===== src/rtl/jtag2or_burst.sv =====
// JTAG-to-oursring master bridge: decodes a scan-loaded command buffer into single ring read/write beats,
// with auto-increment addressing, byte strobes, a response timeout and sticky error status.
`timescale 1ns/1ps
module jtag2or_burst #(
    parameter int                   ADDR_W      = 40,
    parameter int                   DATA_W      = 64,
    parameter int                   CMDBUF_W    = 128,
    parameter int                   TIMEOUT_W   = 16,
    parameter logic [TIMEOUT_W-1:0] TIMEOUT_CYC = 16'hFFFF,
    parameter int                   ID_W        = 4
) (
    input  logic                clk,
    input  logic                rstn,
    input  logic [CMDBUF_W-1:0] cmdbuf_in,
    input  logic                cmd_vld_in,
    output logic [DATA_W-1:0]   rdata_out,
    output logic                rdata_vld_out,
    output logic [2:0]          status_out,
    output logic [ADDR_W-1:0]   or_req_if_ar_addr,
    output logic [ID_W-1:0]     or_req_if_ar_id,
    output logic                or_req_if_arvalid,
    input  logic                or_req_if_arready,
    output logic [ADDR_W-1:0]   or_req_if_aw_addr,
    output logic [ID_W-1:0]     or_req_if_aw_id,
    output logic                or_req_if_awvalid,
    input  logic                or_req_if_awready,
    output logic [DATA_W-1:0]   or_req_if_w_data,
    output logic [DATA_W/8-1:0] or_req_if_w_strb,
    output logic                or_req_if_w_last,
    output logic                or_req_if_wvalid,
    input  logic                or_req_if_wready,
    input  logic [DATA_W-1:0]   or_rsp_if_r_data,
    input  logic                or_rsp_if_rvalid,
    output logic                or_rsp_if_rready,
    input  logic                or_rsp_if_bvalid,
    output logic                or_rsp_if_bready
);
    localparam int BYTES  = DATA_W / 8;
    localparam int USED_W = 2 + ADDR_W + DATA_W + BYTES;

    typedef enum logic [2:0] {IDLE, DECODE, RREQ, RRSP, WREQ, WAIT_AW, WAIT_W, WRSP} state_t;

    state_t               state_reg, state_next;
    logic                 cmd_dly_reg;
    logic [1:0]           cmd_reg;
    logic [ADDR_W-1:0]    cur_addr_reg;
    logic [DATA_W-1:0]    wdata_reg;
    logic [BYTES-1:0]     wstrb_reg;
    logic [DATA_W-1:0]    rdata_reg;
    logic                 rdata_vld_reg;
    logic [TIMEOUT_W-1:0] tmo_cnt_reg;
    logic                 err_overrun_reg;
    logic                 err_timeout_reg;
    logic                 ready_en_reg;

    logic                 cmd_fall, launch, in_tmo, tmo_hit, rd_done, wr_done;
    logic                 arvalid, awvalid, wvalid, rready, bready;
    logic [TIMEOUT_W-1:0] tmo_cnt_inc;
    logic [BYTES-1:0]     wstrb_eff;
    logic                 strb_zero;

    assign cmd_fall    = cmd_dly_reg && !cmd_vld_in;
    assign launch      = cmd_fall && (state_reg == IDLE);
    assign in_tmo      = (state_reg != IDLE) && (state_reg != DECODE);
    assign tmo_cnt_inc = tmo_cnt_reg + {{(TIMEOUT_W-1){1'b0}}, 1'b1};

    generate
        if (CMDBUF_W > USED_W) begin : g_spare
            logic unused_cmdbuf;
            assign unused_cmdbuf = ^cmdbuf_in[CMDBUF_W-1:USED_W];
        end
    endgenerate

    // A zero strobe field means "write every byte lane".
    assign strb_zero = (wstrb_reg == '0);
    genvar gi;
    generate
        for (gi = 0; gi < BYTES; gi++) begin : g_strb
            assign wstrb_eff[gi] = wstrb_reg[gi] | strb_zero;
        end
    endgenerate

    always_comb begin
        state_next = state_reg;
        arvalid    = 1'b0;
        awvalid    = 1'b0;
        wvalid     = 1'b0;
        rready     = 1'b0;
        bready     = 1'b0;
        rd_done    = 1'b0;
        wr_done    = 1'b0;
        tmo_hit    = 1'b0;
        case (state_reg)
            IDLE: begin
                // Responses arriving after an abort are drained here and dropped.
                rready = ready_en_reg;
                bready = ready_en_reg;
                if (launch) state_next = DECODE;
            end
            DECODE:  state_next = cmd_reg[0] ? WREQ : RREQ;
            RREQ: begin
                arvalid = 1'b1;
                if (or_req_if_arready) state_next = RRSP;
            end
            RRSP: begin
                rready = 1'b1;
                if (or_rsp_if_rvalid) begin
                    rd_done    = 1'b1;
                    state_next = IDLE;
                end
            end
            WREQ: begin
                awvalid = 1'b1;
                wvalid  = 1'b1;
                case ({or_req_if_awready, or_req_if_wready})
                    2'b11:   state_next = WRSP;
                    2'b10:   state_next = WAIT_W;
                    2'b01:   state_next = WAIT_AW;
                    default: state_next = WREQ;
                endcase
            end
            WAIT_AW: begin
                awvalid = 1'b1;
                if (or_req_if_awready) state_next = WRSP;
            end
            WAIT_W: begin
                wvalid = 1'b1;
                if (or_req_if_wready) state_next = WRSP;
            end
            WRSP: begin
                bready = 1'b1;
                if (or_rsp_if_bvalid) begin
                    wr_done    = 1'b1;
                    state_next = IDLE;
                end
            end
            default: state_next = IDLE;
        endcase
        // A response landing on the final allowed cycle still counts as a completion.
        if ((TIMEOUT_CYC != '0) && in_tmo && (tmo_cnt_inc == TIMEOUT_CYC) && !rd_done && !wr_done) begin
            tmo_hit    = 1'b1;
            state_next = IDLE;
        end
    end

    always_ff @(posedge clk or negedge rstn) begin
        if (!rstn) begin
            state_reg       <= IDLE;
            cmd_dly_reg     <= 1'b0;
            cmd_reg         <= '0;
            cur_addr_reg    <= '0;
            wdata_reg       <= '0;
            wstrb_reg       <= '0;
            rdata_reg       <= '0;
            rdata_vld_reg   <= 1'b0;
            tmo_cnt_reg     <= '0;
            err_overrun_reg <= 1'b0;
            err_timeout_reg <= 1'b0;
            ready_en_reg    <= 1'b0;
        end else begin
            state_reg    <= state_next;
            cmd_dly_reg  <= cmd_vld_in;
            ready_en_reg <= 1'b1;
            if (launch) begin
                cmd_reg         <= cmdbuf_in[1:0];
                wdata_reg       <= cmdbuf_in[2+ADDR_W +: DATA_W];
                wstrb_reg       <= cmdbuf_in[2+ADDR_W+DATA_W +: BYTES];
                err_overrun_reg <= 1'b0;
                err_timeout_reg <= 1'b0;
                if (!cmdbuf_in[1]) cur_addr_reg <= cmdbuf_in[2 +: ADDR_W];
            end
            if (cmd_fall && (state_reg != IDLE)) err_overrun_reg <= 1'b1;
            if (state_reg == DECODE)     tmo_cnt_reg <= '0;
            else if (in_tmo)             tmo_cnt_reg <= tmo_cnt_inc;
            if (rd_done)                 rdata_reg <= or_rsp_if_r_data;
            if (rd_done || wr_done)      cur_addr_reg <= cur_addr_reg + ADDR_W'(BYTES);
            if (tmo_hit) begin
                err_timeout_reg <= 1'b1;
                rdata_reg       <= '1;
            end
            if (rd_done || wr_done || tmo_hit) rdata_vld_reg <= 1'b1;
            else if (cmd_vld_in)               rdata_vld_reg <= 1'b0;
        end
    end

    assign rdata_out         = rdata_reg;
    assign rdata_vld_out     = rdata_vld_reg;
    assign status_out        = {err_overrun_reg, err_timeout_reg, state_reg != IDLE};
    assign or_req_if_ar_addr = cur_addr_reg;
    assign or_req_if_ar_id   = '0;
    assign or_req_if_arvalid = arvalid;
    assign or_req_if_aw_addr = cur_addr_reg;
    assign or_req_if_aw_id   = '1;
    assign or_req_if_awvalid = awvalid;
    assign or_req_if_w_data  = wdata_reg;
    assign or_req_if_w_strb  = wstrb_eff;
    assign or_req_if_w_last  = 1'b1;
    assign or_req_if_wvalid  = wvalid;
    assign or_rsp_if_rready  = rready;
    assign or_rsp_if_bready  = bready;
endmodule


===== config.mk =====
export PLATFORM = asap7
export DESIGN_NAME = jtag2or_burst
export DESIGN_NICKNAME = d
export VERILOG_FILES = /design/src/rtl/jtag2or_burst.sv
export SDC_FILE = /design/constraint.sdc
export NUM_CORES = 1
export LEC_CHECK = 0
export CORE_MARGIN = 2.5
export CORE_UTILIZATION = 58
export CORNER = BC
export DETAILED_ROUTE_END_ITERATION = 8
export DONT_BUFFER_PORTS = 1
export GPL_TIMING_DRIVEN = 0
export PLACE_DENSITY = 0.74
export SKIP_LAST_GASP = 1
export SYNTH_ARGS = -nofsm -noshare
export SYNTH_HDL_FRONTEND = slang
export SYNTH_SLANG_ARGS = --single-unit

===== constraint.sdc =====
# times in ps, capacitances in fF
create_clock -name clk -period 350 [get_ports clk]
set_input_delay 17.5 -clock clk [delete_from_list [all_inputs] [get_ports clk]]
set_output_delay 17.5 -clock clk [all_outputs]
set_load 5 [all_outputs]

# Word level (Yosys, flattened, before mapping)
# Cells that the tools add are included.
# op_classes
addsub	2
n_eq_ne	19
bitwise	8
n_reduce_logical	25
n_mux	32
# ops
op	n
two-way mux 64 bit	2
two-way mux 40 bit	3
adder 40 x 4 -> 40 bit, second input constant	1
two-way mux 16 bit	2
two-way mux 3 bit	8
one-hot mux 3 bit (8 select lines)	1
adder 16 x 1 -> 16 bit, second input constant	1
== test 16 bit, second input constant	1
!= test 3 bit, second input constant	5
two-way mux 1 bit	13
== test 3 bit, second input constant	4
nonzero test 2 bit	6
zero test 8 bit	1
OR 1 bit	8
logical AND 1 bit	7
== test 3 x 2 -> 1 bit, second input constant	2
one-hot mux 2 bit (3 select lines)	1
AND reduction 6 bit	1
== test 2 bit, second input constant	2
one-hot mux 1 bit (2 select lines)	2
OR reduction 2 bit	2
== test 3 x 1 -> 1 bit, second input constant	1
zero test 1 bit	3
zero test 3 bit	1
other kinds (7)	8
# totals
in_bits	200
register_bits	201

# Logic depth before layout (Yosys ltp)
# Gate-level depths: netlist of the first run.
# depth
depth_word	8
mapped_depth	10
mapped_depth_nobuf	6

# Least setup slack after synthesis of the first run
# OpenSTA, ideal clock, no wires.
# synth_path
kind	register -> register
startpoint	reg tmo_cnt_reg[1]
endpoint	reg rdata_reg[34], in the netlist rdata_out[34]
path_buffers	3
synth_period_minus_slack_ps	286.9
arrival_time_ps	272.0
setup_time_ps	14.9
slack_ps	63.1
stages_incl_launch_ff	10
cell_sequence	DFFASRHQNx1 > OR5x1 > OR4x1 > OR4x1 > XNOR2x1 > OR4x1 > BUFx3 > BUFx12f > BUFx12f > NAND2x2
# synth_between
elab_chain_cells	7
# synth_lines
element	line	text
start, declared	51	logic [TIMEOUT_W-1:0] tmo_cnt_reg;
start signal, assigned	174	else if (in_tmo) tmo_cnt_reg <= tmo_cnt_inc;
adder 16 x 1 -> 16 bit (*)	65	assign tmo_cnt_inc = tmo_cnt_reg + {{(TIMEOUT_W-1){1'b0}}, 1'b1};
== test 16 bit (*)	140	if ((TIMEOUT_CYC != '0) && in_tmo && (tmo_cnt_inc == TIMEOUT_CYC) && !rd_done && !wr_done) begin
logical AND 1 bit (*) (3 in series)	140	
two-way mux 1 bit (*)	140	
two-way mux 64 bit / nonzero test 2 bit (equally long branches)	-	
end signal, assigned	175	if (rd_done) rdata_reg <= or_rsp_if_r_data;
end, declared	49	logic [DATA_W-1:0] rdata_reg;
# Every way passes the cells marked *; elsewhere a longest branch is shown, timed or not.
# A chain may end at the register's enable or synchronous reset.

# Worst setup path after layout of the first run
# layout_path
startpoint	reg cur_addr_reg[8], in the netlist or_req_if_ar_addr[8]
endpoint	reg cur_addr_reg[27], in the netlist or_req_if_ar_addr[27]
# layout_between
elab_chain_cells	2
# layout_lines
element	line	text
start, declared	46	logic [ADDR_W-1:0] cur_addr_reg;
start signal, assigned	170	if (!cmdbuf_in[1]) cur_addr_reg <= cmdbuf_in[2 +: ADDR_W];
start signal, assigned	176	if (rd_done || wr_done) cur_addr_reg <= cur_addr_reg + ADDR_W'(BYTES);
adder 40 x 4 -> 40 bit	176	
two-way mux 40 bit	176	
# Every way passes these cells.

==> flow_summary_export.csv, run 1 <==
group,metric,value,unit
outcome,status,"finished with violations",
outcome,violations,"hold timing",
clock_network,clk_path_buf_depth,3,
global_route,grt_start_max_net_pins,184,
timing,grt_setup_unrepaired,"false",
timing,setup_ws,23.2,ps
clock_network,cts_sinks,201,
floorplan,die_x,21.3,um
global_route,gr-usage-all-layers,12.2,%
routing,antenna_left,0,
synth,synth_comb_area_leader,"simple AND/OR/NAND/NOR gates",
critical_path,worstPathArrival,384,ps
routing,num_vias,15477,
routing,via_per_inst,7.07,
synth,yosys_warnings,1,
clock_network,cts_buffers,24,
timing,setup_tns,0,ps
power_and_ir_drop,p_int,2.99,mW
floorplan,die_area,452,sq um
power_and_ir_drop,power_leakage,117,nW
synth,synth-simple-area-share,20.7,%
layout,final_util,85.9,%
critical_path,critPathMaxFanout,10,
critical_path,startpoint_type,"flop",
power_and_ir_drop,vdd_drop_max,14400,uV
global_route,grt_pass1_wl,7.00,mm
layout,stdcell_count,2188,
synth,ys_ff_latch,201,
clock_network,cts_root_buffer,"BUFx4",
routing,finalWirelength,5.96,mm
floorplan,boundaryPins,434,
layout,layout.nets,2253,
power_and_ir_drop,power,5.34,mW
routing,first_pass_iters,6,
clock_network,cts_tree,"done",
global_route,grt_pass1_vias,11739,
routing,wl_m4,1.23,mm
floorplan,die_y,21.3,um
power_and_ir_drop,powerDensity,24100,mW/mm^2
synth,synth_cells,1146,
layout,diodes,0,
routing,wl_m2,1.48,mm
timing,worst_slew_pin_slew,252,ps
hold_path,worstHoldPathType,"primary input to flop",
placed_design,pre_cts_ws,46.2,ps
synth,ys_top_cells_by_area,"DFFASRHQNx1 50%, AO21x1 11%, INVx1 5.7%",
timing,finalSetupViolCount,0,
synth,synth_compound_area_share,17.2,%
timing,holdWs,-10.1,ps
synth,yosysTopAreaCell,"DFFASRHQNx1",
timing,timing.fmax,3060,MHz
synth,synthAdderAreaFrac,0,%
critical_path,required,408,ps
floorplan,initial_core_util,59.4,%
layout,layout_common_cells,"788 x BUFx2, 207 x TIEHIx1, 201 x DFFASRHQNx1",
timing,hold_viol,77,
power_and_ir_drop,swShare,43.9,%
routing,drt-wirelength-per-cell,2.72,um
floorplan,fp.coreArea,258,sq um
synth,netlist_area,153,sq um
clock_network,post-cts-setup-buffers,0,
critical_path,cp-end-kind,"flop",
routing,drc_errors,0,
power_and_ir_drop,p_seq_share,30.0,%
synth,synth_top_cell_area_share,49.7,%
layout,layout-drive-gt1-share,44.0,%
layout,layout_commonest_cell,"BUFx2",
layout,stdcell_area,222,sq um
timing,relSlewSlack,21.2,%
global_route,overflow,0,
clock_network,clkSlewWorstSetupHoldPaths,13,ps
timing,finalClockSkew,6.43,ps
critical_path,criticalPathCategory,"flop to flop",
floorplan,rows,59,
synth,synth_cell_types,33,
placed_design,hpwl,3.51,mm
placed_design,dp_cells,1473,
routing,wl_m3,2.85,mm
clock_network,clock_latency,74,ps
synth,yosysSeqAreaShare,49.7,%
layout,nFillCells,892,
placed_design,gp_congestion,0.577,
power_and_ir_drop,p_comb_share,55.8,%
job,maxCapViolCount,0,
placed_design,placedInstanceArea,166,sq um
routing,initialDrtViolationCount,452,
placed_design,io_buffers,0,
synth,synth_xor_area_share,0.637,%
clock_network,ctsHoldBuffers,305,
power_and_ir_drop,pwr-share-clk,14.2,%
synth,avgSynthCellArea,0.134,sq um
timing,min_period,327,ps
timing,slew_violations,0,
timing,fin_crit_sh,93.4,%
clock_network,htree_levels,1,
layout,area_growth,44.6,%
power_and_ir_drop,power.switching,2.34,mW
-- power groups by stage --
stage          clock network [mW]  registers (mW)  logic [mW]
2_1_floorplan                   0            1.56        1.92
3_3_place_gp                    0            1.58        2.12
3_5_place_dp                    0            1.59        2.14
4_1_cts                     0.744            1.58        2.50
5_1_grt                     0.775            1.61        3.06
6_report                    0.757            1.60        2.98
-- area by class of cell --
cell class,count,area [sq um],area share [%]
plain buffers,117,9.07,4.09
clock buffers,42,6.12,2.76
clock inverters,1,0.0875,0.0395
inverters,200,8.75,3.95
multi-input cells,626,59.2,26.7
flip-flops and latches,201,76.2,34.4
well taps,118,3.44,1.55
tie cells,211,9.23,4.16
repair buffers,672,49.6,22.4
-- cells in the mapped netlist, drive strengths merged --
cell and instances:
AND2 12, AND3 79, AND4 3, AO21 185, AO221 7, AO222 1
AO32 24, AOI21 1, AOI211 1, AOI22 1, BUF 117, DFFASRHQN 201
INV 200, NAND2 84, NAND3 1, NOR2 91, OA21 13, OA211 17
OA222 1, OAI21 16, OAI22 3, OR2 19, OR3 37, OR4 16
OR5 8, TIEHI 1, TIELO 1, XNOR2 6
-- per-layer routing --
| layer | vias to the layer above | GRT usage (%) | part of all wire (%) |
|---|---|---|---|
| M1 | 5275 | - | - |
| M2 | 7798 | 23.9 | 25 |
| M3 | 2047 | 23.3 | 48 |
| M4 | 349 | 8.25 | 21 |
| M5 | 6 | 5.05 | 6.7 |
| M6 | 2 | 0 | 0 |
| M7 | - | 0 | 0.017 |
-- worst max-delay path: stages, from the launching register on --
cell and delay [ps]:
DFFASRHQNx1 59, OR4x1 48, OR4x1 30, BUFx2 25
OR3x1 42, OR3x1 36, OA211x2 32, BUFx2 14
NOR2x1 7, BUFx2 13
-- final timing paths --
path,startpoint,slack (ps),cells after the start,to
worst max-delay path,or_req_if_ar_addr[8],23,9,or_req_if_ar_addr[27]
worst min-delay path,cmdbuf_in[1],-10,4,or_req_if_ar_addr[23]
worst max register to register,or_req_if_ar_addr[8],23,9,or_req_if_ar_addr[27]
worst min register to register,err_timeout_reg,39,1,err_timeout_reg
max in group asynchronous,rstn,240,6,wstrb_reg[5]
min in group asynchronous,rstn,2,5,or_req_if_w_data[18]
-- logic make-up after synthesis --
logic type,after synthesis
DFF,201
xor gates and xnor gates,6
other,2
and+or+nand+nor,350
buffers and inverters,317
AOI/OAI and AO/OA,270
(Power assumes the default switching activity.)
==> run 2, diff against run 1 <==
--- a/config.mk
+++ b/config.mk
@@ -5,6 +5,7 @@
 export SDC_FILE = /design/constraint.sdc
 export NUM_CORES = 1
 export LEC_CHECK = 0
+export ABC_AREA = 1
 export CORE_MARGIN = 2.5
 export CORE_UTILIZATION = 58
 export CORNER = BC
==> constraint.sdc (replaced) <==
# times in ps, capacitances in fF
create_clock -name clk -period 350 [get_ports clk]
set_input_delay 17.5 -clock clk [delete_from_list [all_inputs] [get_ports clk]]
set_output_delay 17.5 -clock clk [all_outputs]
set_load 2 [all_outputs]
==> flow_summary_export.csv, run 2 <==
group,metric,value,unit
hold_path,hold_depth,5,
layout,layout.nets,2350,
critical_path,required,407,ps
clock_network,cts_tree,"done",
routing,finalWirelength,5.85,mm
critical_path,r2r_end,"or_req_if_ar_addr[29]",
synth,synthTopCellsByCount,"216 x INVx1, 201 x DFFASRHQNx1, 174 x AO21x1, 116 x NOR2x1, 110 x BUFx2",
critical_path,crit_path_max_incr_delay,38,ps
layout,diodes,0,
synth,yosysTopAreaCell,"DFFASRHQNx1",
power_and_ir_drop,powerDensity,22300,mW/mm^2
routing,drt-wirelength-per-cell,2.55,um
hold_path,min_to,"or_req_if_w_data[33]",
routing,antenna_left,0,
job,maxCapViolCount,0,
global_route,grt_pass1_wl,7.17,mm
clock_network,cts_sinks,201,
floorplan,die_area,472,sq um
synth,ys_ff_latch,201,
routing,num_vias,15845,
clock_network,cts_root_buffer,"BUFx4",
critical_path,cp-end-kind,"flop",
timing,relSlewSlack,51.6,%
timing,grt_setup_unrepaired,"false",
critical_path,criticalPathCategory,"flop to flop",
synth,synth_cells,1212,
timing,worst_slew_pin_slew,155,ps
global_route,grt_util_m3,23.4,%
timing,finalClockSkew,5.54,ps
global_route,gr-usage-all-layers,11.9,%
global_route,grt_start_max_net_pins,177,
critical_path,r2r_cells,11,
layout,layout_common_cells,"819 x BUFx2, 216 x INVx1, 207 x TIEHIx1",
clock_network,clock_latency,72,ps
layout,layout_commonest_cell,"BUFx2",
timing,holdWs,-8.97,ps
clock_network,post-cts-setup-buffers,0,
global_route,grt_use_m4,7.56,%
critical_path,path_cells,"BUFx2 > NAND2x1 > NOR2x2 > NAND2x2 > NOR2x2 > NOR2x1 > BUFx2 > AO32x1 > BUFx2 > AO21x1 > BUFx2",
critical_path,slowest_stage,"DFFASRHQNx1",
synth,avgSynthCellArea,0.134,sq um
critical_path,path_common_cell,"BUFx2",
floorplan,boundaryPins,434,
floorplan,die_x,21.7,um
clock_network,htree_levels,1,
synth,synth-async-reset-ratio,100,%
layout,area_growth,43.5,%
floorplan,initial_core_util,59.1,%
outcome,status,"finished with violations",
global_route,overflow,0,
synth,synth_top_cell_area_share,46.9,%
global_route,grt_pass1_vias,12448,
hold_path,hold_path.startpoint,"cmdbuf_in[75]",
global_route,grtUsagem2,22.4,%
placed_design,hpwl,3.53,mm
synth,synth_cell_types,35,
synth,yosys_warnings,1,
timing,setup_tns,0,ps
clock_network,clkSlewWorstSetupHoldPaths,13,ps
critical_path,worstPathArrival,360,ps
hold_path,worstHoldPathType,"primary input to flop",
layout,layout-drive-gt1-share,42.7,%
clock_network,clk_path_buf_depth,3,
synth,ys_top_cells_by_area,"DFFASRHQNx1 47%, AO21x1 9.4%, OAI21x1 6.4%",
synth,ys.flop_type,"DFFASRHQNx1",
synth,netlist_area,162,sq um
synth,synthMostInstantiatedCell,"INVx1",
critical_path,reg2reg_from,"state_reg[2]",
timing,min_period,303,ps
synth,yosysSeqAreaShare,46.9,%
critical_path,rrSetupSlack,47,ps
power_and_ir_drop,vdd_drop_max,17100,uV
power_and_ir_drop,power_leakage,119,nW
routing,via_per_inst,6.93,
timing,hold_viol,52,
critical_path,startpoint_type,"flop",
timing,timing.fmax,3300,MHz
placed_design,io_buffers,0,
outcome,violations,"hold timing",
floorplan,die_y,21.7,um
timing,fin_crit_sh,86.5,%
clock_network,cts_buffers,23,
global_route,grt_busiest_layer,"M3",
placed_design,gp_congestion,0.580,
routing,initialDrtViolationCount,428,
timing,finalSetupViolCount,0,
critical_path,critPathMaxFanout,10,
routing,first_pass_iters,4,
floorplan,fp.coreArea,275,sq um
floorplan,rows,61,
routing,drc_errors,0,
timing,slew_violations,0,
run 2: cell count changes in the layout (fill, tap and decap cells not counted), sizes merged, moves of 8 or more:
cell	before	now
BUF	831	862
NOR2	91	121
INV	201	222
AND3	79	90
OR3	37	2
AOI21	1	11
XOR2	0	18
OA211	17	2
AO21	185	174
NAND2	84	62
AO22	0	10
AOI22	1	9
OAI21	16	89
OR2	19	1
run 2: cell families after synthesis:
logic type,share of synthesized area [%]
flip-flops,46.9
XOR/XNOR,1.78
buffers and inverters,11.9
other,0.0539
AND/OR/NAND/NOR,18.3
AO/OA/AOI/OAI,21.0
run 2: metal layers:
layer | routed length (um) | share of wire [%] | vias up
M1 | - | - | 5512
M2 | 1520 | 26 | 8175
M3 | 2860 | 49 | 1815
M4 | 1070 | 18 | 331
M5 | 382 | 6.5 | 8
M6 | 2 | 0.034 | 4
M7 | 10 | 0.17 | -
run 2: power by group:
part	switching, mW	internal [mW]	total (mW)
Clock	0.315	0.451	0.767
Combinational	1.51	1.32	2.83
Sequential	0.242	1.36	1.60
run 2: worst max-delay path: cells and delay by family, from the launching register on:
kind	cells	cell delay (ps)
AO/OA/AOI/OAI	2	33
flip-flops	1	38
AND/OR/NAND/NOR	5	128
buffers and inverters	4	82
run 2: area by class of cell:
type | count | area (sq um)
fillers | 964 | 41.8
flip-flops and latches | 201 | 76.2
plain buffers | 118 | 9.59
multi-input cells | 670 | 66.7
clock inverters | 1 | 0.0729
repair buffers | 704 | 51.7
inverters | 221 | 9.74
tie cells | 211 | 9.23
well taps | 122 | 3.56
clock buffers | 40 | 6.24
run 2: worst max path at each step:
stage	start	depth (start not counted)	end
2_1_floorplan	tmo_cnt_reg[0]	12	rdata_out[13]
3_3_place_gp	tmo_cnt_reg[0]	12	rdata_out[52]
3_5_place_dp	tmo_cnt_reg[0]	12	rdata_out[52]
4_1_cts	state_reg[2]	11	or_req_if_ar_addr[30]
5_1_grt	state_reg[2]	11	or_req_if_ar_addr[29]
6_report	state_reg[2]	11	or_req_if_ar_addr[29]
run 2: stage by stage:
| stage | utilization [%] | cells | cell area, sq um | total power, mW | setup WS [ps] |
|---|---|---|---|---|---|
| 3_5_place_dp | 63.7 | 1543 | 175 | 3.50 | 80.0 |
| 3_3_place_gp | 63.7 | 1543 | 175 | 3.48 | 81.7 |
| 5_1_grt | 84.8 | 2288 | 233 | 5.34 | 39.2 |
| 2_1_floorplan | - | 1421 | 171 | 3.23 | 97.3 |
| 6_report | 84.8 | 2288 | 233 | 5.20 | 47.1 |
| 4_1_cts | 74.5 | 1905 | 205 | 4.67 | 59.2 |
run 2: repair_timing:
| item | in CTS | in global routing |
|---|---|---|
| hold endpoints to repair | 384 | 164 |
| hold buffers | 321 | 382 |
| setup endpoints to repair | 0 | 0 |
